<file path="src/rtl/qstage_ctrl_csr.sv">
// Write master for qstage tables: software fills shadow ADDR/SEL/DATA through a
// 32-bit register port, then GO launches a burst of REPEAT+1 single-cycle stage writes.
module qstage_ctrl_csr #(
  parameter int A_WIDTH         = 4,
  parameter int D_WIDTH         = 64,
  parameter int PARTS_CNT       = 4,
  parameter int PARTS_CNT_WIDTH = $clog2(PARTS_CNT)
) (
  input  logic                       clk_i,
  input  logic                       rst_n_i,
  input  logic [7:0]                 csr_addr_i,
  input  logic                       csr_wr_i,
  input  logic [31:0]                csr_wrdata_i,
  input  logic                       csr_rd_i,
  output logic [31:0]                csr_rddata_o,
  output logic [A_WIDTH-1:0]         wr_addr_o,
  output logic [D_WIDTH-1:0]         wr_data_o,
  output logic [PARTS_CNT_WIDTH-1:0] wr_sel_o,
  output logic                       wr_en_o
);
  localparam int WORDS = (D_WIDTH + 31) / 32;
  localparam int DW    = WORDS * 32;
  localparam logic [DW-1:0] DMASK = {DW{1'b1}} >> (DW - D_WIDTH);

  typedef enum logic {IDLE, RUN} state_t;

  state_t              state;
  logic                auto_inc, run_auto, err;
  logic [7:0]          rep, cnt;
  logic [A_WIDTH-1:0]  sh_addr;
  logic [31:0]         sh_sel;
  logic [DW-1:0]       sh_data;
  logic [15:0]         commit;
  logic [31:0]         rd_val;

  logic ctrl_wr, go, sel_ok, busy;
  assign ctrl_wr = csr_wr_i && (csr_addr_i == 8'd0);
  assign go      = ctrl_wr && csr_wrdata_i[0];
  // Full 32-bit shadow so out-of-range selects are detected, not truncated.
  assign sel_ok  = sh_sel < 32'(PARTS_CNT);
  assign busy    = (state == RUN);

  // Shadow registers, commit counter and sticky error.
  always_ff @(posedge clk_i or negedge rst_n_i) begin
    if (!rst_n_i) begin
      auto_inc <= 1'b0;
      rep      <= '0;
      sh_addr  <= '0;
      sh_sel   <= '0;
      sh_data  <= '0;
      commit   <= '0;
      err      <= 1'b0;
    end else begin
      if (csr_wr_i) begin
        case (csr_addr_i)
          8'd0: begin
            auto_inc <= csr_wrdata_i[1];
            rep      <= csr_wrdata_i[15:8];
          end
          8'd1: sh_addr <= csr_wrdata_i[A_WIDTH-1:0];
          8'd2: sh_sel  <= csr_wrdata_i;
          default: ;
        endcase
        for (int k = 0; k < WORDS; k++)
          if (csr_addr_i == 8'(4 + k))
            sh_data[k*32 +: 32] <= csr_wrdata_i & DMASK[k*32 +: 32];
      end
      if (wr_en_o) commit <= commit + 16'd1;
      // Set has priority over write-one-to-clear.
      if (go && (busy || !sel_ok))
        err <= 1'b1;
      else if (csr_wr_i && csr_addr_i == 8'd3 && csr_wrdata_i[16])
        err <= 1'b0;
    end
  end

  always_ff @(posedge clk_i or negedge rst_n_i) begin
    if (!rst_n_i) begin
      state     <= IDLE;
      cnt       <= '0;
      run_auto  <= 1'b0;
      wr_addr_o <= '0;
      wr_data_o <= '0;
      wr_sel_o  <= '0;
      wr_en_o   <= 1'b0;
    end else begin
      case (state)
        IDLE: begin
          // AUTO_INC/REPEAT come from the GO write itself.
          if (go && sel_ok) begin
            wr_addr_o <= sh_addr;
            wr_data_o <= sh_data[D_WIDTH-1:0];
            wr_sel_o  <= sh_sel[PARTS_CNT_WIDTH-1:0];
            cnt       <= csr_wrdata_i[15:8];
            run_auto  <= csr_wrdata_i[1];
            wr_en_o   <= 1'b1;
            state     <= RUN;
          end
        end
        RUN: begin
          if (cnt == 8'd0) begin
            wr_en_o <= 1'b0;
            state   <= IDLE;
          end else begin
            cnt <= cnt - 8'd1;
            if (run_auto) wr_addr_o <= wr_addr_o + A_WIDTH'(1);
          end
        end
        default: state <= IDLE;
      endcase
    end
  end

  always_comb begin
    rd_val = '0;
    case (csr_addr_i)
      8'd0: rd_val = {16'd0, rep, 6'd0, auto_inc, busy};
      8'd1: rd_val[A_WIDTH-1:0] = sh_addr;
      8'd2: rd_val = sh_sel;
      8'd3: rd_val = {15'd0, err, commit};
      default: ;
    endcase
    for (int k = 0; k < WORDS; k++)
      if (csr_addr_i == 8'(4 + k)) rd_val = sh_data[k*32 +: 32];
  end

  always_ff @(posedge clk_i or negedge rst_n_i) begin
    if (!rst_n_i)      csr_rddata_o <= '0;
    else if (csr_rd_i) csr_rddata_o <= rd_val;
  end
endmodule

</file>
<file path="config.mk">
export PLATFORM = asap7
export DESIGN_NAME = qstage_ctrl_csr
export DESIGN_NICKNAME = d
export VERILOG_FILES = /design/src/rtl/qstage_ctrl_csr.sv
export SDC_FILE = /design/constraint.sdc
export NUM_CORES = 1
export LEC_CHECK = 0
export BUFFER_PORTS_ARGS = -buffer_cell BUFx2_ASAP7_75t_R
export CORE_MARGIN = 1.5
export CORE_UTILIZATION = 30
export CORNER = TC
export DETAILED_ROUTE_END_ITERATION = 10
export PLACE_DENSITY = 0.54
export SLEW_MARGIN = 0
export SYNTH_ARGS = -nofsm -noshare
export SYNTH_HDL_FRONTEND = slang
export SYNTH_SLANG_ARGS = --single-unit
</file>
<file path="constraint.sdc">
# times in ps, capacitances in fF
create_clock -name clk_i -period 430 [get_ports clk_i]
set_input_delay 43 -clock clk_i [delete_from_list [all_inputs] [get_ports clk_i]]
set_output_delay 43 -clock clk_i [all_outputs]
set_load 1 [all_outputs]
</file>
==> run metrics, run 1 <==
Worst-path clk slew ~17 ps; Worst setup EP type register; Sw Ratio roughly 29%; root buffer cell BUFx8; Vias roughly 11000; minimum clock period between 300 and 400 ps; class of the worst hold path in -> async; Int Pwr 0.8307 mW; Ports around 150; Port Buffers ~150; Reg2Reg Depth 6; RSZ-0062 raised after global routing false; WL/cell about 2.5 µm; cell count after synthesis a little over 1000; max_cap viols 0; total global-route track usage under 10%; post-synth top area cell DFFASRHQNx1; Worst-Skew Late Latency between 80 and 90 ps; Syn Area/Cell roughly 0.16 µm²; Placer Congestion roughly 0.56; peak supply drop around 2700 µV; vias per inst 6.907; CTS Buf Count 15; final hold vios 0; core box area roughly 530 µm²; routed wire length ~4000 µm; proportion of layout cells with a drive suffix above 1 about 33%; H-tree depth 1; Crit Reg-Reg Endpoint commit[15]; Setup violations, final 0; combinational share of power approximately a tenth; CTS Buffer Depth 3; CTS tree built; R2R setup slack approximately 33 ps; top-area cell type share of the netlist area 56.23%; Fmax achieved 2519 MHz; sequential element share of the synthesized area between 50% and 60%; Rel. slew slack around a third; Critical Path Fanout Max 5; DRC viols 0; reg2reg start commit[1]; CP startpoint commit[1]; Area Growth Syn to Fin 22.02%; vias in the first global route approximately 10000; pin count of the biggest net entering global routing 76; skew final just under 10 ps; Leak Pwr about 150 nW; Tcrit/Tclk final 92.33%; Critical Path RT between 400 and 500 ps; Die X 26.17 µm; synthesized cell area around 160 µm²; CP startpoint kind register; drt first pass iters 4; clock group share of total power between 40 and 50%; Sink Count between 200 and 250; Setup TNS 0 ps; Synth area leaders DFFASRHQNx1 (56%), OA21x2 (8.5%), NAND2x1 (7.1%); Die Height around 26 µm; Max Slew Vio Count 0; Post-DP HPWL just under 3000 µm; WP data arrival approximately 460 ps; synthesized flop and latch total between 200 and 250; Fillers roughly 2600; register share of total power between 40% and 50%; Yosys Warn Count 1; first-pass GRT wire length a little over 6000 µm; initial drt markers 225; final instance area 196.6 µm²; Final #Nets about 1500; most frequent cells in the layout DFFASRHQNx1 (239), TIEHIx1 (239), BUFx2 (214); die area ~690 µm²; CP Class reg -> reg; synth unique cells 31; CP endpoint commit[15]; status complete, no violations; Sw Pwr roughly 0.34 mW; Starting Density between 30% and 40%; Placed Instance Area 186.0 µm²; GR Overflow Total 0; Post-DRT Antenna Nets 0; Power Density around 5900 nW/µm²; FP Rows 85; CTS resizes 0; actual slew at the worst max-slew pin roughly 220 ps; antenna fix cells 0
synthesized netlist by cell type:
cell,instances
OR3x1,17
AO221x1,2
XOR2x2,13
AND2x2,10
NAND2x1,131
BUFx3,1
AO222x2,1
OAI22x1,9
DFFASRHQNx1,239
OR5x1,6
OR4x1,9
OA21x2,134
OR2x2,5
INVx1,126
OA22x2,13
TIEHIx1,1
AND3x1,14
INVx2,1
AOI21x1,17
NOR2x1,71
AND4x1,7
AO21x1,74
AO32x1,1
BUFx2,60
XNOR2x2,2
OA211x2,19
OA222x2,22
AOI221x1,4
NAND3x1,1
OAI21x1,6
AND5x1,3
worst min path at each step:
stage	depth (start not counted)	end	start
3_5_place_dp	1	wr_data_o[28]	rst_n_i
6_report	4	sh_data[24]	rst_n_i
5_1_grt	3	sh_sel[5]	csr_wrdata_i[5]
2_1_floorplan	0	auto_inc	rst_n_i
4_1_cts	3	sh_data[31]	csr_wrdata_i[31]
3_3_place_gp	1	wr_data_o[27]	rst_n_i
routing by layer:
| metal | routed length [µm] | GRT usage (%) | up-vias | share of wire (%) |
|---|---|---|---|---|
| M4 | 301 | 1.742 | 90 | 7.3 |
| M2 | 1672 | 17.04 | 6588 | 41 |
| M3 | 2033 | 14.81 | 583 | 49 |
| M5 | 112 | 1.126 | 0 | 2.7 |
| M7 | 0 | 0 | - | 0 |
| M6 | 0 | 0 | 0 | 0 |
| M1 | - | - | 4025 | - |
metrics by stage:
stage                     cells  utilization [%]  total power [mW]  hold WS (ps)  setup WS (ps)
after floorplan            1257                -            0.6225         21.84          55.96
after global placement     1541            35.06            0.6692         53.68          43.74
after detailed placement   1541            35.06            0.6698         53.19          42.10
after CTS                  1631            37.02             1.176       0.06527          33.27
after global routing       1634            37.06             1.203        0.2370          26.58
final                      1634            37.06             1.167         1.922          32.97
power groups by stage:
| stage | combinational (mW) | sequential (mW) | clock [mW] |
|---|---|---|---|
| after floorplan | 0.0708 | 0.552 | 0 |
| after global placement | 0.112 | 0.557 | 0 |
| after detailed placement | 0.112 | 0.558 | 0 |
| after CTS | 0.123 | 0.546 | 0.507 |
| after global routing | 0.131 | 0.547 | 0.525 |
| final | 0.123 | 0.545 | 0.499 |
flip-flops by register name (all words and copies together) (netlist names):
name	count
err	1
rep	8
wr_sel_o	2
wr_data_o	64
commit	16
sh_addr	4
wr_en_o	1
busy	1
cnt	8
csr_rddata_o	32
auto_inc	1
wr_addr_o	4
sh_sel	32
sh_data	64
run_auto	1
layout make-up:
class / count / area (µm²) / area share (%)
clock buffers: 21 / 5.249 / 2.670
clock inverters: 5 / 0.4811 / 0.2447
inverters: 127 / 5.570 / 2.833
multi-input cells: 591 / 60.45 / 30.75
flip-flops and latches: 239 / 90.60 / 46.08
well taps: 170 / 4.957 / 2.522
tie cells: 239 / 10.45 / 5.317
repair buffers: 242 / 18.84 / 9.582
worst max-delay path, stage by stage, from the launching register on:
cell	delay, ps
DFFASRHQNx1	76
OR5x1	62
OR3x1	47
OR5x1	63
OR3x1	47
OR4x1	45
XOR2x2	35
cell families (layout without fill, tap and decap cells):
logic type | count (synthesis) | after routing | synth area share, %
DFF | 239 | 239 | 56.23
and+or+nand+nor | 274 | 274 | 15.23
other | 1 | 239 | 0.02715
buffers and inverters | 188 | 395 | 6.226
xor gates and xnor gates | 15 | 15 | 1.493
AOI/OAI and AO/OA | 302 | 302 | 20.79
what timing repair did:
item	4_1_cts	5_1_grt
endpoints found under the hold margin	158	3
hold buffers	64	3
setup buffers	0	0
Power figures use the tool's default switching activity.
==> run 2: changes to the inputs <==
CORE_MARGIN = unset   (was 1.5)
clock period = 425 ps   (was 430 ps; I/O delays follow)
==> run 2 against run 1 <==
- maximum frequency down 5.5%
- power is 2.0% lower
- clock skew fell by 0.52 ps
- sequential share of layout area increased by 0.39 points
- via count down 2.6%
- first-iteration DRC count is 27% higher
- flip-flop and latch count unchanged
- global-route usage increased by 0.30 points
- sequential power up 1%
- largest power group unchanged
==> run metrics, run 2 (same netlist as run 1, synthesis figures left out) <==
RSZ-0062 raised after global routing false; top flop regs sh_data (64), wr_data_o (64); proportion of layout cells with a drive suffix above 1 32.32%; Tcrit/Tclk final a little over nine tenths; CTS tree built; R2R setup slack 5 ps; Post-DRT Antenna Nets 0; Fmax achieved 2381 MHz; Worst-path clk slew ~21 ps; final instance area ~200 µm²; hold_sp csr_wrdata_i[26]; Sink Count 239; class of the worst hold path in -> reg; die area 633.7 µm²; vias per inst around 6.8; Rel. slew slack approximately 13%; skew final 9.139 ps; Ports 147; initial drt markers ~290; WL/cell 2.463 µm; Die Height about 25 µm; CP Class reg -> reg; Port Buffers about 150; CTS Buffer Depth 3; pin count of the biggest net entering global routing about 120; crit path cell chain AND4x1 > AND5x1 > AND4x1 > AND2x2 > BUFx24 > OA21x2; first-pass GRT wire length between 5000 and 6000 µm; Starting Density a little under a third; vias in the first global route a little under 10000; WP data arrival around 480 ps; Setup violations, final 0; Worst-Skew Late Latency 85 ps; Fin Hold WS about 3.4 ps; Area Growth Syn to Fin 20.98%; FP Rows 85; Setup TNS 0 ps; overall power 1.143 mW; Worst setup EP type register; routed wire length 3971 µm; most frequent CP cell AND4x1; GR Overflow Total 0; actual slew at the worst max-slew pin between 200 and 300 ps; H-tree depth 1; Reg2Reg Depth 6; Placer Congestion 0.5599; Leak Pwr approximately 150 nW; Critical Path RT around 490 ps; Crit path largest cell delay approximately 70 ps; minimum clock period 419.9 ps; final hold vios 0; max_cap viols 0; antenna fix cells 0; status complete, no violations; reg2reg start sh_sel[3]; core box area approximately 530 µm²; Post-DP HPWL 2828 µm; final core occ between 30% and 40%; Final #Nets ~1500; Hold Path Sink sh_data[26]; CP startpoint kind register; Vias about 11000; drt first pass iters 4; peak supply drop 2542 µV; Power Density around 5900 nW/µm²; Critical Path Fanout Max 99; CTS Buf Count 15; highest-delay cell along the critical path DFFASRHQNx1; most frequent cells in the layout DFFASRHQNx1 (239), TIEHIx1 (239), BUFx2 (197); root buffer cell BUFx8; Placed Instance Area between 150 and 200 µm²; Crit Reg-Reg Endpoint wr_data_o[13]; total global-route track usage under 10%; DRC viols 0; Post-CTS Setup Inserts 0; Max Slew Vio Count 0; Die X around 25 µm; hold path depth 3
-- run 2: changes by cell type in the layout (fill, tap and decap cells not counted), sizes merged --
| cell | change |
|---|---|
| BUF | -23 |
| CKINVDC | +1 |
-- run 2: cell type report --
class | count | area, µm²
clock buffers | 17 | 4.520
well taps | 170 | 4.957
repair buffers | 223 | 17.60
multi-input cells | 591 | 60.45
fillers | 2549 | 335.5
clock inverters | 6 | 0.7873
flip-flops and latches | 239 | 90.60
tie cells | 239 | 10.45
inverters | 127 | 5.570
-- run 2: worst max path at each step --
stage                   start       endpoint  cells after the start
finish              sh_sel[3]  wr_data_o[13]                      6
global route        sh_sel[2]  wr_data_o[14]                      6
CTS                 commit[2]     commit[15]                      6
detailed placement  commit[2]     commit[15]                      6
global placement    commit[2]     commit[15]                      6
floorplan           commit[0]     commit[15]                      6
-- run 2: timing repair --
item	in CTS	in global routing
gates resized for setup	0	0
setup endpoints to repair	0	0
hold buffers	38	12
endpoints found under the hold margin	145	21
-- run 2: per-stage QoR --
| step | instances | worst slack, ps |
|---|---|---|
| 3_5_place_dp | 1539 | 39.73 |
| 6_report | 1612 | 5.064 |
| 5_1_grt | 1612 | 2.187 |
| 2_1_floorplan | 1257 | 50.96 |
| 3_3_place_gp | 1539 | 40.38 |
| 4_1_cts | 1600 | 31.73 |
-- run 2: worst max-delay path, delay by kind of cell, from the launching register on --
kind            cells  cell delay [ps]
simple gates        4              180
flops               1               69
compound gates      1               48
buf+inv             1               33
-- run 2: where the power goes --
part	total (mW)	internal, mW	leakage (nW)	switching, mW
sequential	0.551	0.523	41.8	0.0284
clock	0.472	0.231	7.70	0.241
combinational	0.120	0.0528	103	0.0674
-- run 2: metal layers --
layer	track usage (%)	routed length (µm)	vias to the layer above
M1	-	-	3984
M4	2.329	342	75
M3	15.34	1980	525
M6	0	0	0
M7	0	0	-
M5	1.144	90	0
M2	17.40	1558	6412
